This design was run with modified .lib files in place of the original ASAP7 PDK's. Gate delays, capacitances and power were changed (see the excerpt below), so these are not the results of the original ASAP7. The PDK's .lef, .gds and wire RC files are unchanged.

**config.mk**
```make
export PLATFORM = asap7
export DESIGN_NAME = dpsk_deframe
export DESIGN_NICKNAME = d
export VERILOG_FILES = /design/src/rtl/dpsk_deframe.sv
export SDC_FILE = /design/constraint.sdc
export NUM_CORES = 1
export LEC_CHECK = 0
export ABC_AREA = 0
export BC_NLDM_LIB_FILES = /design/modified/asap7sc7p5t_AO_RVT_FF_nldm_211120.lib /design/modified/asap7sc7p5t_INVBUF_RVT_FF_nldm_220122.lib /design/modified/asap7sc7p5t_OA_RVT_FF_nldm_211120.lib /design/modified/asap7sc7p5t_SIMPLE_RVT_FF_nldm_211120.lib /design/modified/asap7sc7p5t_SEQ_RVT_FF_nldm_220123.lib
export BUFFER_PORTS_ARGS = -buffer_cell BUFx2_ASAP7_75t_R
export CAP_MARGIN = 40
export CORE_MARGIN = 1
export CORE_UTILIZATION = 35
export CORNER = BC
export CTS_CLUSTER_SIZE = 14
export DETAILED_ROUTE_END_ITERATION = 16
export SLEW_MARGIN = 30
export SYNTH_ARGS = -nofsm -noshare
export SYNTH_HDL_FRONTEND = slang
export SYNTH_SLANG_ARGS = --single-unit
export TNS_END_PERCENT = 30
```
**constraint.sdc**
```tcl
# times in ps, capacitances in fF
create_clock -name sys_clk -period 825 [get_ports sys_clk]
set_input_delay 0 -clock sys_clk [delete_from_list [all_inputs] [get_ports sys_clk]]
set_output_delay 0 -clock sys_clk [all_outputs]
set_load 1 [all_outputs]
```
**src/rtl/dpsk_deframe.sv**
```systemverilog
// Frame extractor: hunts a serial DPSK bit stream for a sync word, then reads length and payload
// into a first-word-fall-through FIFO. Optional trailing checksum under DEFRAME_CHECKSUM_EN.
`ifndef UART_DATA_WIDTH
`define UART_DATA_WIDTH 8
`endif

module dpsk_deframe #(
  parameter int unsigned            SYNC_WIDTH = 16,
  parameter logic [SYNC_WIDTH-1:0]  SYNC_WORD  = 16'hEB90,
  parameter int unsigned            DATA_WIDTH = `UART_DATA_WIDTH,
  parameter int unsigned            FIFO_DEPTH = 16
) (
  input  logic                  sys_clk,
  input  logic                  rst_n,
  input  logic                  demod_bit,
  input  logic                  demod_bit_vld,
  output logic [DATA_WIDTH-1:0] deframe_uart_data,
  output logic                  deframe_uart_data_vld,
  input  logic                  uart_deframe_ready,
  output logic                  sync_lock,
  output logic                  frame_err
);

  localparam int unsigned BCW = (DATA_WIDTH > 1) ? $clog2(DATA_WIDTH) : 1;
  localparam int unsigned AW  = $clog2(FIFO_DEPTH);
  localparam int unsigned CW  = AW + 1;

  localparam logic [BCW-1:0] BitLast = BCW'(DATA_WIDTH - 1);
  localparam logic [CW-1:0]  CntFull = CW'(FIFO_DEPTH);

  localparam logic [1:0] StHunt    = 2'd0;
  localparam logic [1:0] StLen     = 2'd1;
  localparam logic [1:0] StPayload = 2'd2;
`ifdef DEFRAME_CHECKSUM_EN
  localparam logic [1:0] StCsum    = 2'd3;
`endif

  // ---------------------------------------------------------------------------------------------
  // Bit framing and state machine
  // ---------------------------------------------------------------------------------------------
  logic [1:0]            state_q, state_d;
  logic [SYNC_WIDTH-1:0] shift_q, shift_d, shift_nxt;
  logic [DATA_WIDTH-1:0] byte_q, byte_d, byte_nxt;
  logic [BCW-1:0]        bit_cnt_q, bit_cnt_d;
  logic [DATA_WIDTH-1:0] len_q, len_d;
`ifdef DEFRAME_CHECKSUM_EN
  logic [DATA_WIDTH-1:0] sum_q, sum_d;
`endif
  logic                  byte_done;
  logic                  push;
  logic                  err_len;
  logic                  err_csum;
  logic                  overflow;
  logic                  frame_err_q;

  assign shift_nxt = {shift_q[SYNC_WIDTH-2:0], demod_bit};
  assign byte_nxt  = {byte_q[DATA_WIDTH-2:0], demod_bit};
  assign byte_done = demod_bit_vld && (bit_cnt_q == BitLast);

  always_comb begin
    state_d   = state_q;
    shift_d   = shift_q;
    byte_d    = byte_q;
    bit_cnt_d = bit_cnt_q;
    len_d     = len_q;
`ifdef DEFRAME_CHECKSUM_EN
    sum_d     = sum_q;
`endif
    push      = 1'b0;
    err_len   = 1'b0;
    err_csum  = 1'b0;

    if (demod_bit_vld) begin
      shift_d   = shift_nxt;
      byte_d    = byte_nxt;
      bit_cnt_d = byte_done ? '0 : bit_cnt_q + 1'b1;
    end

    case (state_q)
      StHunt: begin
        bit_cnt_d = '0;
        if (demod_bit_vld && (shift_nxt == SYNC_WORD)) begin
          state_d = StLen;
        end
      end
      StLen: begin
        if (byte_done) begin
          if (byte_nxt == '0) begin
            err_len = 1'b1;
            state_d = StHunt;
          end else begin
            len_d   = byte_nxt;
            state_d = StPayload;
          end
        end
      end
      StPayload: begin
        if (byte_done) begin
          push  = 1'b1;
          len_d = len_q - 1'b1;
`ifdef DEFRAME_CHECKSUM_EN
          sum_d = sum_q + byte_nxt;
          if (len_q == DATA_WIDTH'(1)) state_d = StCsum;
`else
          if (len_q == DATA_WIDTH'(1)) state_d = StHunt;
`endif
        end
      end
`ifdef DEFRAME_CHECKSUM_EN
      StCsum: begin
        if (byte_done) begin
          err_csum = (byte_nxt != sum_q);
          state_d  = StHunt;
        end
      end
`endif
      default: state_d = StHunt;
    endcase

    // Fresh bit alignment for each field; stale sync bits must not re-trigger after a frame.
    if (state_d != state_q) begin
      bit_cnt_d = '0;
      if (state_d == StHunt) begin
        shift_d = '0;
`ifdef DEFRAME_CHECKSUM_EN
        sum_d   = '0;
`endif
      end
    end
  end

  always_ff @(posedge sys_clk or negedge rst_n) begin
    if (!rst_n) begin
      state_q     <= StHunt;
      shift_q     <= '0;
      byte_q      <= '0;
      bit_cnt_q   <= '0;
      len_q       <= '0;
`ifdef DEFRAME_CHECKSUM_EN
      sum_q       <= '0;
`endif
      frame_err_q <= 1'b0;
    end else begin
      state_q     <= state_d;
      shift_q     <= shift_d;
      byte_q      <= byte_d;
      bit_cnt_q   <= bit_cnt_d;
      len_q       <= len_d;
`ifdef DEFRAME_CHECKSUM_EN
      sum_q       <= sum_d;
`endif
      frame_err_q <= err_len | err_csum | overflow;
    end
  end

  assign sync_lock = (state_q != StHunt);
  assign frame_err = frame_err_q;

  // ---------------------------------------------------------------------------------------------
  // Payload FIFO (first-word-fall-through)
  // ---------------------------------------------------------------------------------------------
  logic [DATA_WIDTH-1:0] mem [FIFO_DEPTH];
  logic [AW-1:0]         wptr_q, rptr_q;
  logic [CW-1:0]         cnt_q, cnt_d;
  logic                  fifo_vld;
  logic                  pop;
  logic                  full;
  logic                  wr_en;

  assign fifo_vld = (cnt_q != '0);
  assign pop      = fifo_vld && uart_deframe_ready;
  assign full     = (cnt_q == CntFull);
  // A full FIFO still accepts a byte when the head pops on the same edge.
  assign wr_en    = push && (!full || pop);
  assign overflow = push && full && !pop;

  always_comb begin
    cnt_d = cnt_q;
    case ({wr_en, pop})
      2'b10:   cnt_d = cnt_q + 1'b1;
      2'b01:   cnt_d = cnt_q - 1'b1;
      default: cnt_d = cnt_q;
    endcase
  end

  always_ff @(posedge sys_clk) begin
    if (wr_en) begin
      mem[wptr_q] <= byte_nxt;
    end
  end

  always_ff @(posedge sys_clk or negedge rst_n) begin
    if (!rst_n) begin
      wptr_q <= '0;
      rptr_q <= '0;
      cnt_q  <= '0;
    end else begin
      if (wr_en) wptr_q <= wptr_q + 1'b1;
      if (pop)   rptr_q <= rptr_q + 1'b1;
      cnt_q <= cnt_d;
    end
  end

  assign deframe_uart_data_vld = fifo_vld;
  assign deframe_uart_data     = fifo_vld ? mem[rptr_q] : '0;

endmodule
```
**asap7_excerpts/config.mk**
```make
# Excerpt of asap7/config.mk
# The design's config.mk overrides what is set with ?=.
export DONT_USE_CELLS          = *x1p*_ASAP7* *xp*_ASAP7*
export DONT_USE_CELLS          += SDF* ICG*
export PLACE_DENSITY ?= 0.60
export MIN_ROUTING_LAYER       ?= M2
export MIN_CLK_ROUTING_LAYER   ?= M4
export MAX_ROUTING_LAYER       ?= M7
```
**asap7_excerpts/tech.lef**
```lef
# Excerpt of asap7/lef/asap7_tech_1x_201209.lef
LAYER M2
  TYPE ROUTING ;
  DIRECTION HORIZONTAL ;
  WIDTH 0.018 ;
  PITCH 0.045 0.036 ;
END M2
LAYER M3
  TYPE ROUTING ;
  DIRECTION VERTICAL ;
  PITCH 0.036 ;
  WIDTH 0.018 ;
END M3
LAYER M4
  TYPE ROUTING ;
  DIRECTION HORIZONTAL ;
  PITCH 0.048 ;
  WIDTH 0.024 ;
END M4
LAYER M5
  TYPE ROUTING ;
  DIRECTION VERTICAL ;
  PITCH 0.048 ;
  WIDTH 0.024 ;
END M5
LAYER M6
  TYPE ROUTING ;
  DIRECTION HORIZONTAL ;
  PITCH 0.064 ;
  WIDTH 0.032 ;
END M6
LAYER M7
  TYPE ROUTING ;
  DIRECTION VERTICAL ;
  PITCH 0.064 ;
  WIDTH 0.032 ;
  TYPE ROUTING ;
  DIRECTION VERTICAL ;
END M7
# Excerpt of asap7/lef/asap7sc7p5t_28_R_1x_220121a.lef
SITE asap7sc7p5t
  CLASS CORE ;
  SIZE 0.054 BY 0.270 ;
END asap7sc7p5t
```
**asap7_excerpts/setRC.tcl**
```tcl
# Excerpt of asap7/setRC.tcl
# kohm/um and fF/um, for estimates until the routed wires are extracted.
set_layer_rc -layer M2 -resistance 4.62311E-02 -capacitance 1.84542E-01
set_layer_rc -layer M3 -resistance 3.63251E-02 -capacitance 1.53955E-01
set_layer_rc -layer M4 -resistance 2.03083E-02 -capacitance 1.89434E-01
set_layer_rc -layer M5 -resistance 1.93005E-02 -capacitance 1.71593E-01
set_layer_rc -layer M6 -resistance 1.18619E-02 -capacitance 1.76146E-01
set_layer_rc -layer M7 -resistance 1.25311E-02 -capacitance 1.47030E-01
set_wire_rc -signal -resistance 3.23151E-02 -capacitance 1.73323E-01
set_wire_rc -clock -resistance 5.13971E-02 -capacitance 1.44549E-01
```
**asap7_excerpts/modified/cells.lib**
```liberty
/* Modified .lib (not the original ASAP7 values) */
/* An excerpt, not the whole library; the values are the modified ones that the flow read. Cells:
   for some kinds of gate, the type with the most total area after synthesis (run 1). It also covers
   part of the worst setup path after synthesis (run 1). Some of that path's arcs have their delay
   table, with only the index points near the path's slews and loads. Of an arc's conditions, only
   those that set its delay on the path are kept. Further tables are examples, with their first few
   index points only. Units and nominal conditions, the same in each file, are given once.
   Everything else is left out. */
/* /design/modified/asap7sc7p5t_AO_RVT_FF_nldm_211120.lib (modified) */
library (asap7sc7p5t_AO_RVT_FF_nldm_211120) {
  delay_model : table_lookup;
  capacitive_load_unit (1,ff);
  leakage_power_unit : "1pW";
  time_unit : "1ps";
  voltage_unit : "1V";
  nom_voltage : 0.77;
  lu_table_template (delay_template_7x7_x1) {
    variable_1 : input_net_transition;
    variable_2 : total_output_net_capacitance;
  }
  cell (AO21x1_ASAP7_75t_R) {
    area : 0.08748;
    leakage_power () {
      value : 60.6912;
    }
    pin (Y) {
      direction : output;
      function : "(A1 * A2) + (B)";
      timing () {
        related_pin : "A1";
        timing_sense : positive_unate;
        timing_type : combinational;
        cell_rise (delay_template_7x7_x1) {
          index_1 ("5, 10");
          index_2 ("0.72, 1.44, 2.88");
          values ( \
            "14.5205, 17.1992, 21.9972", \
            "15.5544, 18.2375, 23.0291" \
          );
        }
      }
    }
    pin (A1) {
      direction : input;
      capacitance : 0.905212;
      rise_capacitance : 0.905212;
      fall_capacitance : 0.892932;
    }
    pin (A2) {
      direction : input;
      capacitance : 0.925893;
      rise_capacitance : 0.925893;
      fall_capacitance : 0.925641;
    }
    pin (B) {
      direction : input;
      capacitance : 0.926316;
      rise_capacitance : 0.915154;
      fall_capacitance : 0.926316;
    }
  }
}
/* /design/modified/asap7sc7p5t_INVBUF_RVT_FF_nldm_220122.lib (modified) */
library (asap7sc7p5t_INVBUF_RVT_FF_nldm_211120) {
  lu_table_template (delay_template_7x7_x1) {
    variable_1 : input_net_transition;
    variable_2 : total_output_net_capacitance;
  }
  cell (BUFx2_ASAP7_75t_R) {
    area : 0.0729;
    leakage_power () {
      value : 73.062;
    }
    pin (Y) {
      direction : output;
      function : "A";
    }
    pin (A) {
      direction : input;
      capacitance : 0.657828;
      rise_capacitance : 0.657828;
      fall_capacitance : 0.657445;
    }
  }
  cell (BUFx6f_ASAP7_75t_R) {
    area : 0.1458;
    pin (Y) {
      direction : output;
      function : "A";
      timing () {
        related_pin : "A";
        timing_sense : positive_unate;
        timing_type : combinational;
        cell_fall (delay_template_7x7_x1) {
          index_1 ("10, 20, 40");
          index_2 ("5.76, 11.52, 23.04");
          values ( \
            "27.2711, 32.2959, 41.1267", \
            "32.9142, 37.8469, 46.6728", \
            "41.1138, 46.2753, 55.2916" \
          );
        }
      }
    }
    pin (A) {
      direction : input;
      capacitance : 1.5198;
      rise_capacitance : 1.5198;
      fall_capacitance : 1.51577;
    }
  }
  cell (INVx1_ASAP7_75t_R) {
    area : 0.04374;
    leakage_power () {
      value : 32.29;
    }
    pin (Y) {
      direction : output;
      function : "!A";
      timing () {
        related_pin : "A";
        timing_sense : negative_unate;
        timing_type : combinational;
        cell_rise (delay_template_7x7_x1) {
          index_1 ("10, 20");
          index_2 ("2.88, 5.76, 11.52");
          values ( \
            "20.6446, 33.108, 57.842", \
            "26.3619, 38.8318, 63.4872" \
          );
        }
      }
    }
    pin (A) {
      direction : input;
      capacitance : 1.00506;
      rise_capacitance : 1.00501;
      fall_capacitance : 1.00506;
    }
  }
}
/* /design/modified/asap7sc7p5t_OA_RVT_FF_nldm_211120.lib (modified) */
library (asap7sc7p5t_OA_RVT_FF_nldm_211120) {
  lu_table_template (delay_template_7x7_x1) {
    variable_1 : input_net_transition;
    variable_2 : total_output_net_capacitance;
  }
  power_lut_template (power_template_7x7_x1) {
    variable_1 : input_transition_time;
    variable_2 : total_output_net_capacitance;
  }
  cell (OA21x2_ASAP7_75t_R) {
    area : 0.10206;
    leakage_power () {
      value : 111.289;
    }
    pin (Y) {
      direction : output;
      function : "(A1 * B) + (A2 * B)";
      timing () {
        related_pin : "B";
        timing_sense : positive_unate;
        timing_type : combinational;
        when : "(A1 * !A2)";
        cell_fall (delay_template_7x7_x1) {
          index_1 ("5, 10, 20, 40");
          index_2 ("1.44, 2.88, 5.76");
          values ( \
            "14.2131, 16.679, 20.9242", \
            "16.0982, 18.5654, 22.8194", \
            "19.6365, 22.1266, 26.408", \
            "24.7266, 27.3797, 31.7887" \
          );
        }
      }
      internal_power () {
        related_pin : "B";
        when : "(!A1 * A2)";
        rise_power (power_template_7x7_x1) {
          index_1 ("5, 10");
          index_2 ("1.44, 2.88, 5.76");
          values ( \
            "0.329439, 0.344685, 0.361674", \
            "0.320487, 0.334721, 0.352613" \
          );
        }
      }
    }
    pin (A1) {
      direction : input;
      capacitance : 0.791497;
      rise_capacitance : 0.780954;
      fall_capacitance : 0.791497;
    }
    pin (A2) {
      direction : input;
      capacitance : 0.830067;
      rise_capacitance : 0.830067;
      fall_capacitance : 0.829979;
    }
    pin (B) {
      direction : input;
      capacitance : 0.814491;
      rise_capacitance : 0.814491;
      fall_capacitance : 0.805443;
    }
  }
}
/* /design/modified/asap7sc7p5t_SIMPLE_RVT_FF_nldm_211120.lib (modified) */
library (asap7sc7p5t_SIMPLE_RVT_FF_nldm_250407) {
  lu_table_template (delay_template_7x7) {
    variable_1 : input_net_transition;
    variable_2 : total_output_net_capacitance;
  }
  power_lut_template (power_template_7x7) {
    variable_1 : input_transition_time;
    variable_2 : total_output_net_capacitance;
  }
  cell (AND3x1_ASAP7_75t_R) {
    area : 0.08748;
    cell_leakage_power : 40.6238;
    leakage_power () {
      value : 40.6238;
    }
    pin (Y) {
      direction : output;
      function : "(A * B * C)";
    }
    pin (A) {
      direction : input;
      capacitance : 0.823186;
      rise_capacitance : 0.822052;
      fall_capacitance : 0.823186;
    }
    pin (B) {
      direction : input;
      capacitance : 0.771683;
      rise_capacitance : 0.771683;
      fall_capacitance : 0.757608;
    }
    pin (C) {
      direction : input;
      capacitance : 0.813225;
      rise_capacitance : 0.813225;
      fall_capacitance : 0.798182;
    }
  }
  cell (AND5x1_ASAP7_75t_R) {
    area : 0.11664;
    pin (Y) {
      direction : output;
      function : "(A * B * C * D * E)";
      timing () {
        related_pin : "A";
        timing_sense : positive_unate;
        timing_type : combinational;
        cell_rise (delay_template_7x7) {
          index_1 ("20, 40, 80");
          index_2 ("5.76, 11.52");
          values ( \
            "40.667, 55.9668", \
            "44.7663, 60.1151", \
            "50.0253, 65.6697" \
          );
        }
      }
    }
    pin (A) {
      direction : input;
      capacitance : 0.712884;
      rise_capacitance : 0.710532;
      fall_capacitance : 0.712884;
    }
    pin (B) {
      direction : input;
      capacitance : 0.656509;
      rise_capacitance : 0.656509;
      fall_capacitance : 0.643744;
    }
    pin (C) {
      direction : input;
      capacitance : 0.654729;
      rise_capacitance : 0.654729;
      fall_capacitance : 0.640826;
    }
    pin (D) {
      direction : input;
      capacitance : 0.654323;
      rise_capacitance : 0.654323;
      fall_capacitance : 0.639658;
    }
    pin (E) {
      direction : input;
      capacitance : 0.70611;
      rise_capacitance : 0.70611;
      fall_capacitance : 0.69035;
    }
  }
  cell (FAx1_ASAP7_75t_R) {
    area : 0.20412;
    cell_leakage_power : 151.247;
    leakage_power () {
      value : 151.247;
    }
    pin (CON) {
      direction : output;
      function : "(!A * !B) + (!A * !CI) + (!B * !CI)";
      timing () {
        related_pin : "CI";
        timing_sense : negative_unate;
        timing_type : combinational;
        when : "(!A * B)";
        cell_rise (delay_template_7x7) {
          index_1 ("40, 80");
          index_2 ("1.44, 2.88");
          values ( \
            "34.7095, 44.8189", \
            "45.0654, 58.1496" \
          );
        }
      }
    }
    pin (SN) {
      direction : output;
      function : "(A * B * !CI) + (A * !B * CI) + (!A * B * CI) + (!A * !B * !CI)";
    }
    pin (A) {
      direction : input;
      capacitance : 2.39064;
      rise_capacitance : 2.39064;
      fall_capacitance : 2.38844;
    }
    pin (B) {
      direction : input;
      capacitance : 2.62312;
      rise_capacitance : 2.61929;
      fall_capacitance : 2.62312;
    }
    pin (CI) {
      direction : input;
      capacitance : 1.93201;
      rise_capacitance : 1.92938;
      fall_capacitance : 1.93201;
    }
  }
  cell (NAND2x1_ASAP7_75t_R) {
    area : 0.08748;
    cell_leakage_power : 86.8971;
    leakage_power () {
      value : 86.8971;
    }
    pin (Y) {
      direction : output;
      function : "(!A) + (!B)";
      timing () {
        related_pin : "A";
        timing_sense : negative_unate;
        timing_type : combinational;
        cell_rise (delay_template_7x7) {
          index_1 ("5, 10");
          index_2 ("0.72, 1.44, 2.88");
          values ( \
            "13.3385, 16.7824, 23.4768", \
            "16.1576, 19.6221, 26.3621" \
          );
        }
      }
      internal_power () {
        related_pin : "B";
        rise_power (power_template_7x7) {
          index_1 ("5, 10, 20");
          index_2 ("0.72, 1.44");
          values ( \
            "0.282301, 0.308647", \
            "0.257475, 0.280333", \
            "0.248699, 0.262373" \
          );
        }
      }
    }
    pin (A) {
      direction : input;
      capacitance : 1.28399;
      rise_capacitance : 1.28399;
      fall_capacitance : 1.24392;
    }
    pin (B) {
      direction : input;
      capacitance : 1.28585;
      rise_capacitance : 1.28394;
      fall_capacitance : 1.28585;
    }
  }
  cell (NOR2x1_ASAP7_75t_R) {
    area : 0.08748;
    cell_leakage_power : 39.4507;
    leakage_power () {
      value : 39.4507;
    }
    pin (Y) {
      direction : output;
      function : "(!A * !B)";
      timing () {
        related_pin : "A";
        timing_sense : negative_unate;
        timing_type : combinational;
        cell_rise (delay_template_7x7) {
          index_1 ("5, 10, 20");
          index_2 ("0.72, 1.44, 2.88");
          values ( \
            "8.16867, 10.443, 14.8912", \
            "9.63594, 11.9828, 16.4533", \
            "11.5263, 14.3244, 19.2918" \
          );
        }
      }
    }
    pin (A) {
      direction : input;
      capacitance : 1.53611;
      rise_capacitance : 1.48438;
      fall_capacitance : 1.53611;
    }
    pin (B) {
      direction : input;
      capacitance : 1.55691;
      rise_capacitance : 1.55691;
      fall_capacitance : 1.55414;
    }
  }
  cell (OR3x1_ASAP7_75t_R) {
    area : 0.08748;
    pin (Y) {
      direction : output;
      function : "(A) + (B) + (C)";
      timing () {
        related_pin : "A";
        timing_sense : positive_unate;
        timing_type : combinational;
        cell_fall (delay_template_7x7) {
          index_1 ("20, 40");
          index_2 ("0.72, 1.44");
          values ( \
            "39.7422, 44.3371", \
            "47.7598, 52.5105" \
          );
        }
      }
    }
    pin (A) {
      direction : input;
      capacitance : 0.967469;
      rise_capacitance : 0.967469;
      fall_capacitance : 0.965651;
    }
    pin (B) {
      direction : input;
      capacitance : 0.907517;
      rise_capacitance : 0.890161;
      fall_capacitance : 0.907517;
    }
    pin (C) {
      direction : input;
      capacitance : 0.956477;
      rise_capacitance : 0.937081;
      fall_capacitance : 0.956477;
    }
  }
  cell (OR5x1_ASAP7_75t_R) {
    area : 0.11664;
    cell_leakage_power : 50.2165;
    leakage_power () {
      value : 50.2165;
    }
    pin (Y) {
      direction : output;
      function : "(A) + (B) + (C) + (D) + (E)";
    }
    pin (A) {
      direction : input;
      capacitance : 0.839663;
      rise_capacitance : 0.839663;
      fall_capacitance : 0.836845;
    }
    pin (B) {
      direction : input;
      capacitance : 0.773267;
      rise_capacitance : 0.756404;
      fall_capacitance : 0.773267;
    }
    pin (C) {
      direction : input;
      capacitance : 0.770302;
      rise_capacitance : 0.75262;
      fall_capacitance : 0.770302;
    }
    pin (D) {
      direction : input;
      capacitance : 0.770902;
      rise_capacitance : 0.751847;
      fall_capacitance : 0.770902;
    }
    pin (E) {
      direction : input;
      capacitance : 0.831241;
      rise_capacitance : 0.810972;
      fall_capacitance : 0.831241;
    }
  }
  cell (TIEHIx1_ASAP7_75t_R) {
    area : 0.04374;
    cell_leakage_power : 0.510259;
    leakage_power () {
      value : 0.510259;
    }
    pin (H) {
      direction : output;
      function : "1";
    }
  }
  cell (XNOR2x2_ASAP7_75t_R) {
    area : 0.16038;
    cell_leakage_power : 84.9008;
    leakage_power () {
      value : 84.9008;
    }
    pin (Y) {
      direction : output;
      function : "(A * B) + (!A * !B)";
      timing () {
        related_pin : "B";
        timing_sense : non_unate;
        timing_type : combinational;
        cell_rise (delay_template_7x7) {
          index_1 ("5, 10, 20");
          index_2 ("1.44, 2.88");
          values ( \
            "35.0851, 39.0176", \
            "37.624, 41.5444", \
            "42.1814, 46.0993" \
          );
        }
      }
    }
    pin (A) {
      direction : input;
      capacitance : 1.61254;
      rise_capacitance : 1.60299;
      fall_capacitance : 1.61254;
    }
    pin (B) {
      direction : input;
      capacitance : 1.51137;
      rise_capacitance : 1.51137;
      fall_capacitance : 1.36814;
    }
  }
}
/* /design/modified/asap7sc7p5t_SEQ_RVT_FF_nldm_220123.lib (modified) */
library (asap7sc7p5t_SEQ_RVT_FF_nldm_220123) {
  lu_table_template (delay_template_7x7) {
    variable_1 : input_net_transition;
    variable_2 : total_output_net_capacitance;
  }
  power_lut_template (passive_power_template_7x1) {
    variable_1 : input_transition_time;
  }
  cell (DFFASRHQNx1_ASAP7_75t_R) {
    area : 0.37908;
    pin (QN) {
      direction : output;
      function : "IQN";
      timing () {
        related_pin : "CLK";
        timing_sense : non_unate;
        timing_type : rising_edge;
        cell_fall (delay_template_7x7) {
          index_1 ("5, 10");
          index_2 ("1.44, 2.88");
          values ( \
            "48.9332, 56.5755", \
            "50.7933, 58.4363" \
          );
        }
      }
    }
    pin (CLK) {
      direction : input;
      capacitance : 0.754728;
      rise_capacitance : 0.754728;
      fall_capacitance : 0.754437;
    }
    pin (D) {
      direction : input;
      capacitance : 0.935144;
      rise_capacitance : 0.935144;
      fall_capacitance : 0.930767;
    }
    pin (RESETN) {
      direction : input;
      capacitance : 1.20436;
      rise_capacitance : 1.20436;
      fall_capacitance : 1.20045;
    }
    pin (SETN) {
      direction : input;
      capacitance : 1.74669;
      rise_capacitance : 1.74316;
      fall_capacitance : 1.74669;
    }
    ff (IQN,IQNN) {
      clear : "!SETN";
      clocked_on : "CLK";
      next_state : "!D";
      preset : "!RESETN";
    }
  }
  cell (DFFHQNx1_ASAP7_75t_R) {
    area : 0.2916;
    leakage_power () {
      value : 81.3769;
    }
    pin (QN) {
      direction : output;
      function : "IQN";
    }
    pin (CLK) {
      direction : input;
      capacitance : 0.783015;
      rise_capacitance : 0.776174;
      fall_capacitance : 0.783015;
      internal_power () {
        when : "(!D * !QN)";
        fall_power (passive_power_template_7x1) {
          index_1 ("5, 10, 20");
          values ( \
            "1.1314, 1.12227, 1.11414" \
          );
        }
      }
    }
    pin (D) {
      direction : input;
      capacitance : 0.932025;
      rise_capacitance : 0.932025;
      fall_capacitance : 0.928884;
    }
    ff (IQN,IQNN) {
      clocked_on : "CLK";
      next_state : "!D";
    }
  }
}
```
Results with the modified .lib:
* Use of the excerpt's cells after synthesis (run 1)
Cells by type:
- DFFHQNx1 | count 128, total area 37.325 sq um
- NAND2x1 | count 219, total area 19.158 sq um
- DFFASRHQNx1 | count 49, total area 18.575 sq um
- OA21x2 | count 140, total area 14.288 sq um
- INVx1 | count 103, total area 4.505 sq um
- BUFx2 | count 40, total area 2.916 sq um
- BUFx6f | count 19, total area 2.770 sq um
- AND3x1 | count 17, total area 1.487 sq um
- OR5x1 | count 11, total area 1.283 sq um
- XNOR2x2 | count 8, total area 1.283 sq um
- AO21x1 | count 12, total area 1.050 sq um
- NOR2x1 | count 7, total area 0.612 sq um
- AND5x1 | count 5, total area 0.583 sq um
- OR3x1 | count 5, total area 0.437 sq um
- FAx1 | count 2, total area 0.408 sq um
- TIEHIx1 | count 1, total area 0.044 sq um
- other types (25) | count 193, total area 23.372 sq um
- all cells | count 959, total area 130.097 sq um

* Slew, load and delay along the worst setup path after synthesis (run 1)
No wires, ideal clock.
Launch: path type reg-to-reg, clock arrival at the launching flip-flop 0.0 ps
Arcs:
- DFFASRHQNx1 | arc CLK to QN, edges rise to fall, input slew 0.0 ps, output load 1.52 fF, arc delay 47.5 ps, arrival at the output 47.5 ps
- BUFx6f | arc A to Y, edges fall to fall, input slew 23.5 ps, output load 7.53 fF, arc delay 35.9 ps, arrival at the output 83.4 ps
- INVx1 | arc A to Y, edges fall to rise, input slew 18.7 ps, output load 3.53 fF, arc delay 28.4 ps, arrival at the output 111.8 ps
- AND5x1 | arc A to Y, edges rise to rise, input slew 40.3 ps, output load 3.32 fF, arc delay 38.3 ps, arrival at the output 150.1 ps
- OR2x2 | arc A to Y, edges rise to rise, input slew 26.5 ps, output load 4.44 fF, arc delay 44.6 ps, arrival at the output 194.7 ps
- INVx1 | arc A to Y, edges rise to fall, input slew 31.2 ps, output load 4.56 fF, arc delay 35.0 ps, arrival at the output 229.7 ps
- FAx1 | arc CI to CON, edges fall to rise, input slew 46.3 ps, output load 1.94 fF, arc delay 40.0 ps, arrival at the output 269.7 ps
- INVx1 | arc A to Y, edges rise to fall, input slew 56.1 ps, output load 2.70 fF, arc delay 32.9 ps, arrival at the output 302.6 ps
- FAx1 | arc CI to CON, edges fall to rise, input slew 41.4 ps, output load 1.79 fF, arc delay 37.5 ps, arrival at the output 340.1 ps
- INVx1 | arc A to Y, edges rise to fall, input slew 52.8 ps, output load 0.97 fF, arc delay 18.8 ps, arrival at the output 358.9 ps
- OR3x1 | arc A to Y, edges fall to fall, input slew 24.7 ps, output load 0.81 fF, arc delay 42.2 ps, arrival at the output 401.1 ps
- OA21x2 | arc B to Y, edges fall to fall, input slew 17.2 ps, output load 1.37 fF, arc delay 18.5 ps, arrival at the output 419.6 ps
- XNOR2x2 | arc B to Y, edges fall to rise, input slew 10.0 ps, output load 0.94 fF, arc delay 36.2 ps, arrival at the output 455.9 ps
End of the path: data arrival time 455.9 ps, required time 806.5 ps, path slack 350.7 ps

Results with the modified .lib:
==> results of run 1 <==
[layer usage]
layer / global-route usage [%] / share of wire, %
M7: 0 / 0
M6: 0 / 0
M5: 1.08 / 0.80
M4: 1.54 / 6.0
M3: 12.6 / 47
M2: 17.6 / 47
[sequential cells by signal, indices dropped and copies added (netlist names), 3 cells and up]
| register | flops |
|---|---|
| cnt_q | 5 |
| shift_q | 15 |
| byte_q | 7 |
| bit_cnt_q | 3 |
| mem | 128 |
| wptr_q | 4 |
| rptr_q | 4 |
| len_q | 8 |
[worst reg2reg max path: stages (launching register included)]
cell and delay, ps:
DFFASRHQNx1 75, OR2x2 52, OR5x2 128, OR5x1 128
BUFx4f 62, BUFx4f 42, NAND2x1 20, OA21x2 22
[path summary, 6_finish.rpt]
kind                                         to           from  cells after the start  slack [ps]
setup / recovery           deframe_uart_data[5]      rptr_q[0]                      8         281
min in group asynchronous             frame_err          rst_n                      7          20
setup reg to reg                      mem[6][4]   bit_cnt_q[1]                      7         281
hold reg to reg                        len_q[3]       len_q[3]                      1          61
max in group asynchronous            shift_q[8]          rst_n                     10         666
hold / removal                       shift_q[8]  demod_bit_vld                      6           5
[cells in the mapped netlist (all sizes together)]
master       n
OR3          7
AOI22        2
AO221        2
OR2         14
TIEHI        1
NOR2         7
AOI21        7
AO22         1
INV        105
OAI22        3
AO21        12
AND5         5
AO32         3
OR5         12
XOR2         3
OA21       140
OR4          6
DFFHQN     128
AO222        1
FA           2
XNOR2        8
AND3        17
AND2        10
NAND2      219
BUF         80
OAI21        4
OA33        16
OA211       82
OA22         1
AND4        12
DFFASRHQN   49
[cell families (layout without fill, tap and decap cells)]
family                     count (synthesis)  after routing  synth area share [%]
AOI/OAI and AO/OA                        274            274                  23.3
xor gates and xnor gates                  11             11                  1.36
adders and majority gates                  2              2                 0.314
buffers and inverters                    185            216                  10.5
DFF                                      177            177                  43.0
other                                      1             49                0.0336
and+or+nand+nor                          309            309                  21.5
[metrics by stage]
stage / area [sq um] / utilization, % / worst slack (ps) / hold WS, ps
after global placement: 129 / 35.0 / 281 / 9.68
after CTS: 140 / 38.0 / 277 / 1.36
after global routing: 141 / 38.4 / 267 / 1.75
after detailed placement: 132 / 35.9 / 276 / 9.81
after floorplan: 132 / - / 351 / -20.5
final: 141 / 38.4 / 281 / 4.68
[final cells by class]
| cell class | count | area, sq um | share of cell area, % |
|---|---|---|---|
| Multi-Input combinational cell | 596 | 60.5 | 42.8 |
| Sequential cell | 177 | 55.9 | 39.5 |
| Timing Repair Buffer | 80 | 7.67 | 5.42 |
| Clock buffer | 21 | 4.71 | 3.33 |
| Inverter | 105 | 4.67 | 3.30 |
| Tap cell | 142 | 4.14 | 2.93 |
| Tie cell | 49 | 2.14 | 1.52 |
| Clock inverter | 10 | 1.66 | 1.18 |
[what timing repair did]
action                    CTS  global route
setup buffers               0             0
hold endpoints to repair   86             0
hold buffers               22             0
[power by group]
part	switching (mW)	total (mW)	internal, mW
Combinational	0.380	0.952	0.573
Sequential	0.163	1.06	0.902
Clock	0.188	0.387	0.200
==> impl_metrics.ini, run 1 <==
[status]
status = complete, no violations

[yosys]
synthTopCellsByArea = DFFHQNx1, NAND2x1, DFFASRHQNx1
yosysSeqAreaShare_pct = 43.0
synth_cell_type_count = 41
synth_top_area_cell = DFFHQNx1
syn_inst = 959
synth_top_area_share_pct = 28.7
avgSynthCellArea_sq_um = 0.136
netlist_area_sq_um = 130
ys_ff_latch = 177
yosys_warnings = 1

[clock_tree]
cts_tree = built
cts-root-buf = BUFx4
post_cts_resized = 0
insertion_delay_ps = 133
clk_pin_slew_worst_paths_ps = 32
cts_max_path_buffers = 2
cts_buffers = 17
cts_sinks = 177
cts_max_level = 4

[routing]
drt_iter0_markers = 203
vias = 8511
wl_m2_um = 1160
ant_nets = 0
viasPerCell = 7.21
wl_m3_um = 1160
drt_wl_total_um = 2490
route.detailed.drc = 0
drtPass1Iterations = 3
wl_m4_um = 149
avgRoutedWirePerCell_um = 2.11

[sta]
fin_crit_ps = 544
final-hold-violation-count = 0
rsz0062_at_grt = false
worstMarginPinSlew_ps = 211
tns_ps = 0
slew_headroom_pct = 34.0
setup_viol_count_final = 0
slew_viol_final = 0
clock.fmax_ghz = 1.84
fin_crit_sh_pct = 66.0
fin_skew_ps = 8.40

[placement]
post-dp-hpwl_um = 1660
gp_congestion = 0.538
dp.cells = 1115
numPortBuffers = 15

[critical_path]
start_kind = register
crit_type = register to output pin
crit_buf_inv = 4
required_ps = 825
endpoint_kind = output pin
worstPathArrival_ps = 544
crit_family = buffers and inverters
crit_chain = BUFx6f, BUFx6f, BUFx6f, NAND2x1, OA211x2, OA33x2, AND3x1, BUFx2
path_common_cell = BUFx6f
crit_fanout = 54
cp_slowest_cell = DFFASRHQNx1
slowest_delay_ps = 76

[hold_path]
hp-class = input port to register

[floorplanning]
core-area_sq_um = 369
initial_core_util_pct = 35.3
io_pins = 16
dieArea_sq_um = 453
fp.dieW_um = 21.3
die-height_um = 21.3
row_count = 71

[job]
maxCapViolCount = 0

[global_route]
grt_pass1_vias = 7295
grt_max_degree = 55
overflow = 0
gr-usage-all-layers_pct = 6.72
grt_pass1_wl_um = 3910

[finish]
layout_commonest_cell = NAND2x1
final_cell_mix = NAND2x1, OA21x2, DFFHQNx1
fill_cells = 1746
drive_above_1_share_pct = 38.0
diodes = 0
fin_nets = 1033
layout.cells.non_filler = 1180
syn2layout_area_growth_pct = 8.67

[power]
power_density_nw_per_um2 = 17000
power_mw = 2.40
p_leak_nw = 69.5
ir_drop_v = 0.00435
(Power assumes the default switching activity.)
==> run 2: changes to the inputs <==
Clock period 825 ps to 550 ps, I/O delays scaled along.
Results with the modified .lib:
==> run 2 against run 1 <==
Via count shrank 1.0%. Critical path type is now register to register. First-iteration DRC count grew 29%. Largest cell class unchanged. Worst setup slack lost 270 ps. Final cell count shrank 0.93%. Sequential power grew 51%. Clock power grew 47%. Flip-flop and latch count is the same. Register-to-register slack lost 270 ps.
==> impl_metrics.ini, run 2 (synthesized netlist as in run 1, its figures left out) <==
[status]
status = complete, no violations

[critical_path]
rr_worst_depth = 7
crit_buf_inv = 2
path_common_cell = BUFx3
endpoint_kind = register
crit_type = register to register
worstReg2RegStart = bit_cnt_q[1]
reg2reg_setup_slack_ps = 10
start_kind = register
r2r_end = mem[0][0]
worstPathArrival_ps = 661
crit_family = simple AND/OR/NAND/NOR gates
required_ps = 671
slowest_delay_ps = 127
crit_chain = OR2x2, OR5x2, OR4x1, BUFx3, BUFx3, NAND2x1, OA21x2
cp_slowest_cell = OR5x2
crit_fanout = 21

[finish]
utilization_pct = 37.8
largest_reg_flops = 128
syn2layout_area_growth_pct = 7.12
fin_nets = 1021
top_register = mem
diodes = 0
final_cell_mix = NAND2x1, OA21x2, DFFHQNx1
top_regs = mem x128, shift_q x15, len_q x8
drive_above_1_share_pct = 37.3
layout_commonest_cell = NAND2x1

[clock_tree]
cts-root-buf = BUFx4
cts_tree = built
cts_buffers = 17
cts_sinks = 177
cts_setup_buffers = 0
cts_max_level = 4
cts_max_path_buffers = 2
insertion_delay_ps = 135
clk_pin_slew_worst_paths_ps = 32

[placement]
numPortBuffers = 15
gp_congestion = 0.538
post-dp-hpwl_um = 1600

[sta]
slew_viol_final = 0
final-hold-violation-count = 0
clock.fmax_ghz = 1.85
fin_skew_ps = 10.6
worstMarginPinSlew_ps = 216
fin_hold_ws_ps = 5.68
fin_crit_sh_pct = 98.1
tns_ps = 0
setup_viol_count_final = 0
slew_headroom_pct = 32.5
rsz0062_at_grt = false
fin_crit_ps = 540

[routing]
drt_wl_total_um = 2500
viasPerCell = 7.20
vias = 8422
route.detailed.drc = 0
drtPass1Iterations = 3
drt_iter0_markers = 261
avgRoutedWirePerCell_um = 2.14
ant_nets = 0

[global_route]
gr-usage-all-layers_pct = 6.65
grt_pass1_wl_um = 3840
overflow = 0
grt_max_degree = 71
grt_pass1_vias = 7125

[power]
ir_drop_v = 0.00594
p_leak_nw = 66.9
power_density_nw_per_um2 = 25700

[floorplanning]
io_pins = 16
initial_core_util_pct = 35.3
die-height_um = 21.3
row_count = 71
fp.dieW_um = 21.3
dieArea_sq_um = 453
core-area_sq_um = 369

[hold_path]
min_path_cells = 7
min-delay-start = demod_bit
holdPathEnd = len_q[0]
hp-class = input port to register

[job]
maxCapViolCount = 0
run 2: changes by cell type in the layout (fill, tap and decap cells not counted), sizes merged:
| cell | previous run | this run |
|---|---|---|
| BUF | 101 | 90 |
run 2: power by group:
| part | switching (mW) | internal (mW) | total [mW] |
|---|---|---|---|
| combinational | 0.567 | 0.849 | 1.42 |
| clock | 0.280 | 0.291 | 0.570 |
| sequential | 0.243 | 1.35 | 1.60 |
| total | 1.09 | 2.49 | 3.58 |
run 2: final cells by class:
type / instances / area (sq um)
clock buffers: 22 / 4.59
clock inverters: 10 / 1.74
fillers: 1707 / 229
inverters: 105 / 4.68
multi-input cells: 596 / 60.5
flip-flops and latches: 177 / 55.9
well taps: 142 / 4.14
tie cells: 49 / 2.14
repair buffers: 68 / 5.69
run 2: worst register-to-register path: stages (launching register included):
cell and delay, ps:
DFFASRHQNx1 74, OR2x2 50, OR5x2 127, OR4x1 127, BUFx3 62, BUFx3 45
NAND2x1 21, OA21x2 22
run 2: through the flow:
step	area [sq um]	setup WS (ps)	instances	total power, mW
2_1_floorplan	132	75.7	1007	2.90
3_3_place_gp	130	42.8	1107	3.03
3_5_place_dp	131	39.0	1109	3.03
4_1_cts	139	31.3	1161	3.59
5_1_grt	139	0.486	1169	3.67
6_report	139	10.4	1169	3.58
run 2: worst max path at each step:
| stage | from | endpoint | slack [ps] | cells past startpoint |
|---|---|---|---|---|
| 2_1_floorplan | state_q[1] | cnt_q[3] | 76 | 12 |
| 3_3_place_gp | bit_cnt_q[1] | mem[15][6] | 43 | 5 |
| 3_5_place_dp | bit_cnt_q[1] | mem[0][5] | 39 | 5 |
| 4_1_cts | bit_cnt_q[1] | mem[4][7] | 31 | 5 |
| 5_1_grt | bit_cnt_q[1] | mem[0][1] | 0.5 | 7 |
| 6_report | bit_cnt_q[1] | mem[0][0] | 10 | 7 |
run 2: layer usage:
metal / part of all wire [%] / up-vias / global-route usage, % / wire length (um)
M5: 1.0 / 0 / 1.18 / 25
M4: 6.0 / 26 / 1.63 / 151
M3: 48 / 342 / 12.7 / 1190
M6: 0 / 0 / 0 / 0
M2: 45 / 4760 / 17.0 / 1130
M7: 0 / - / 0 / 0
M1: - / 3294 / - / -
run 2: what timing repair did:
item / in CTS / in global routing
resized for setup: 0 / 1
endpoints found under the setup margin: 0 / 2
hold buffers: 20 / 0
endpoints found under the hold margin: 115 / 0
==> run 3: changes to the inputs <==
Settings changed: CORE_MARGIN 1 to 1.2.
Results with the modified .lib:
==> run 3 against run 2 <==
Largest cell class unchanged. Combinational power hardly changed. Fmax is 7.1% higher. Critical path type unchanged. Count of clock-buffer cells in the layout stayed put. Core utilization is 0.58 points higher. Worst hold slack better by 2.2 ps. Critical path depth is 4 higher. Power hardly changed. First-iteration DRC count is 3.1% higher. Sequential power hardly changed.
==> impl_metrics.ini, run 3 (synthesized netlist as in run 1, its figures left out) <==
[routing]
viasPerCell = 7.23
ant_nets = 0
route.detailed.drc = 0
drt_iter0_markers = 269
vias = 8452
drtPass1Iterations = 4
avgRoutedWirePerCell_um = 2.12
drt_wl_total_um = 2480

[finish]
largest_reg_flops = 128
top_register = mem
drive_above_1_share_pct = 37.1
fin_nets = 1024
diodes = 0
layout_commonest_cell = NAND2x1
finalInstanceArea_sq_um = 139
top_regs = mem x128, shift_q x15, len_q x8
final_cell_mix = NAND2x1, OA21x2, DFFHQNx1
syn2layout_area_growth_pct = 7.22

[floorplanning]
io_pins = 16
die-height_um = 21.7
fp.dieW_um = 21.7
initial_core_util_pct = 35.8
core-area_sq_um = 363
dieArea_sq_um = 470
row_count = 70

[sta]
final-hold-violation-count = 0
timing.final.ws_setup_ps = 46.0
fin_hold_ws_ps = 7.86
slew_viol_final = 0
setup_viol_count_final = 0
slew_headroom_pct = 35.5
worstMarginPinSlew_ps = 206
fin_skew_ps = 9.03
fin_crit_ps = 504
clock.fmax_ghz = 1.98
rsz0062_at_grt = false
tns_ps = 0
fin_crit_sh_pct = 91.6

[global_route]
grt_pass1_vias = 7198
grt_max_degree = 34
overflow = 0
grt_pass1_wl_um = 3850
gr-usage-all-layers_pct = 6.28

[critical_path]
slowest_delay_ps = 79
required_ps = 662
r2r_end = cnt_q[3]
reg2reg_setup_slack_ps = 46
rr_worst_depth = 11
start_kind = register
crit_chain = INVx1, AND5x1, OR2x2, INVx1, FAx1, INVx1, FAx1, INVx1, OR3x1, OA21x2, XNOR2x2
cp_slowest_cell = DFFASRHQNx1
crit_type = register to register
worstPathArrival_ps = 616
crit_fanout = 6
path_common_cell = INVx1
endpoint_kind = register
worstReg2RegStart = bit_cnt_q[0]

[power]
p_leak_nw = 67.2
power_mw = 3.58
ir_drop_v = 0.00529
power_density_nw_per_um2 = 25700

[status]
status = complete, no violations

[clock_tree]
cts_tree = built
cts-root-buf = BUFx4
insertion_delay_ps = 132
clk_pin_slew_worst_paths_ps = 32
cts_sinks = 177
cts_max_path_buffers = 2
cts_buffers = 17
cts_max_level = 4

[placement]
post-dp-hpwl_um = 1620
pre_cts_ws_ps = 60.0
numPortBuffers = 15
gp_congestion = 0.525
place_area_sq_um = 131

[job]
maxCapViolCount = 0

[hold_path]
hp-class = input port to asynchronous set/reset pin
==> run 3: changes by cell type in the layout (fill, tap and decap cells not counted), sizes merged <==
cell,change
CKINVDC,-2
BUF,+3
INV,+1
==> run 3: report_power, final <==
group          switching [mW]  leakage, nW  internal, mW  total [mW]
Combinational           0.565         49.2         0.854        1.42
Clock                   0.267         4.52         0.295       0.562
Sequential              0.247         13.5          1.35        1.60
==> run 3: routing by layer <==
layer	wire [um]	vias to the layer above	share of wire, %	global-route usage, %
M7	0	-	0	0
M6	0	0	0	0
M5	27	0	1.1	1.28
M4	158	22	6.4	1.36
M3	1150	305	46	11.2
M2	1140	4826	46	16.9
M1	-	3299	-	-
==> run 3: worst max-delay path, delay by kind of cell, from the launching register on <==
| family | cells | cell delay (ps) |
|---|---|---|
| flip-flops | 1 | 79 |
| buffers and inverters | 4 | 133 |
| AO/OA/AOI/OAI | 1 | 19 |
| adder cells (fa/ha/maj) | 2 | 82 |
| XOR/XNOR | 1 | 37 |
| AND/OR/NAND/NOR | 3 | 132 |
==> run 3: cell type report <==
| type | count | area (sq um) |
|---|---|---|
| Clock buffer | 22 | 4.74 |
| Clock inverter | 9 | 1.08 |
| Fill cell | 1719 | 224 |
| Inverter | 105 | 4.65 |
| Multi-Input combinational cell | 596 | 60.5 |
| Sequential cell | 177 | 55.9 |
| Tap cell | 140 | 4.08 |
| Tie cell | 49 | 2.14 |
| Timing Repair Buffer | 71 | 6.43 |
==> run 3: metrics by stage <==
step / instances / utilization, %
final: 1169 / 38.4
after global routing: 1169 / 38.4
after CTS: 1163 / 38.2
after detailed placement: 1114 / 36.2
after global placement: 1108 / 36.0
after floorplan: 1007 / -
==> run 3: timing repair <==
action                                 in CTS  in global routing
endpoints found under the hold margin      99                  0
setup buffers                               0                  0
hold buffers                               18                  0
==> run 3: how the worst max path moves through the flow <==
stage / from / endpoint / slack, ps / depth (start not counted)
2_1_floorplan: state_q[1] / cnt_q[3] / 76 / 12
3_3_place_gp: bit_cnt_q[0] / cnt_q[3] / 67 / 11
3_5_place_dp: bit_cnt_q[0] / cnt_q[3] / 60 / 11
4_1_cts: rptr_q[0] / deframe_uart_data[0] / 33 / 6
5_1_grt: bit_cnt_q[0] / cnt_q[3] / 33 / 11
6_report: bit_cnt_q[0] / cnt_q[3] / 46 / 11
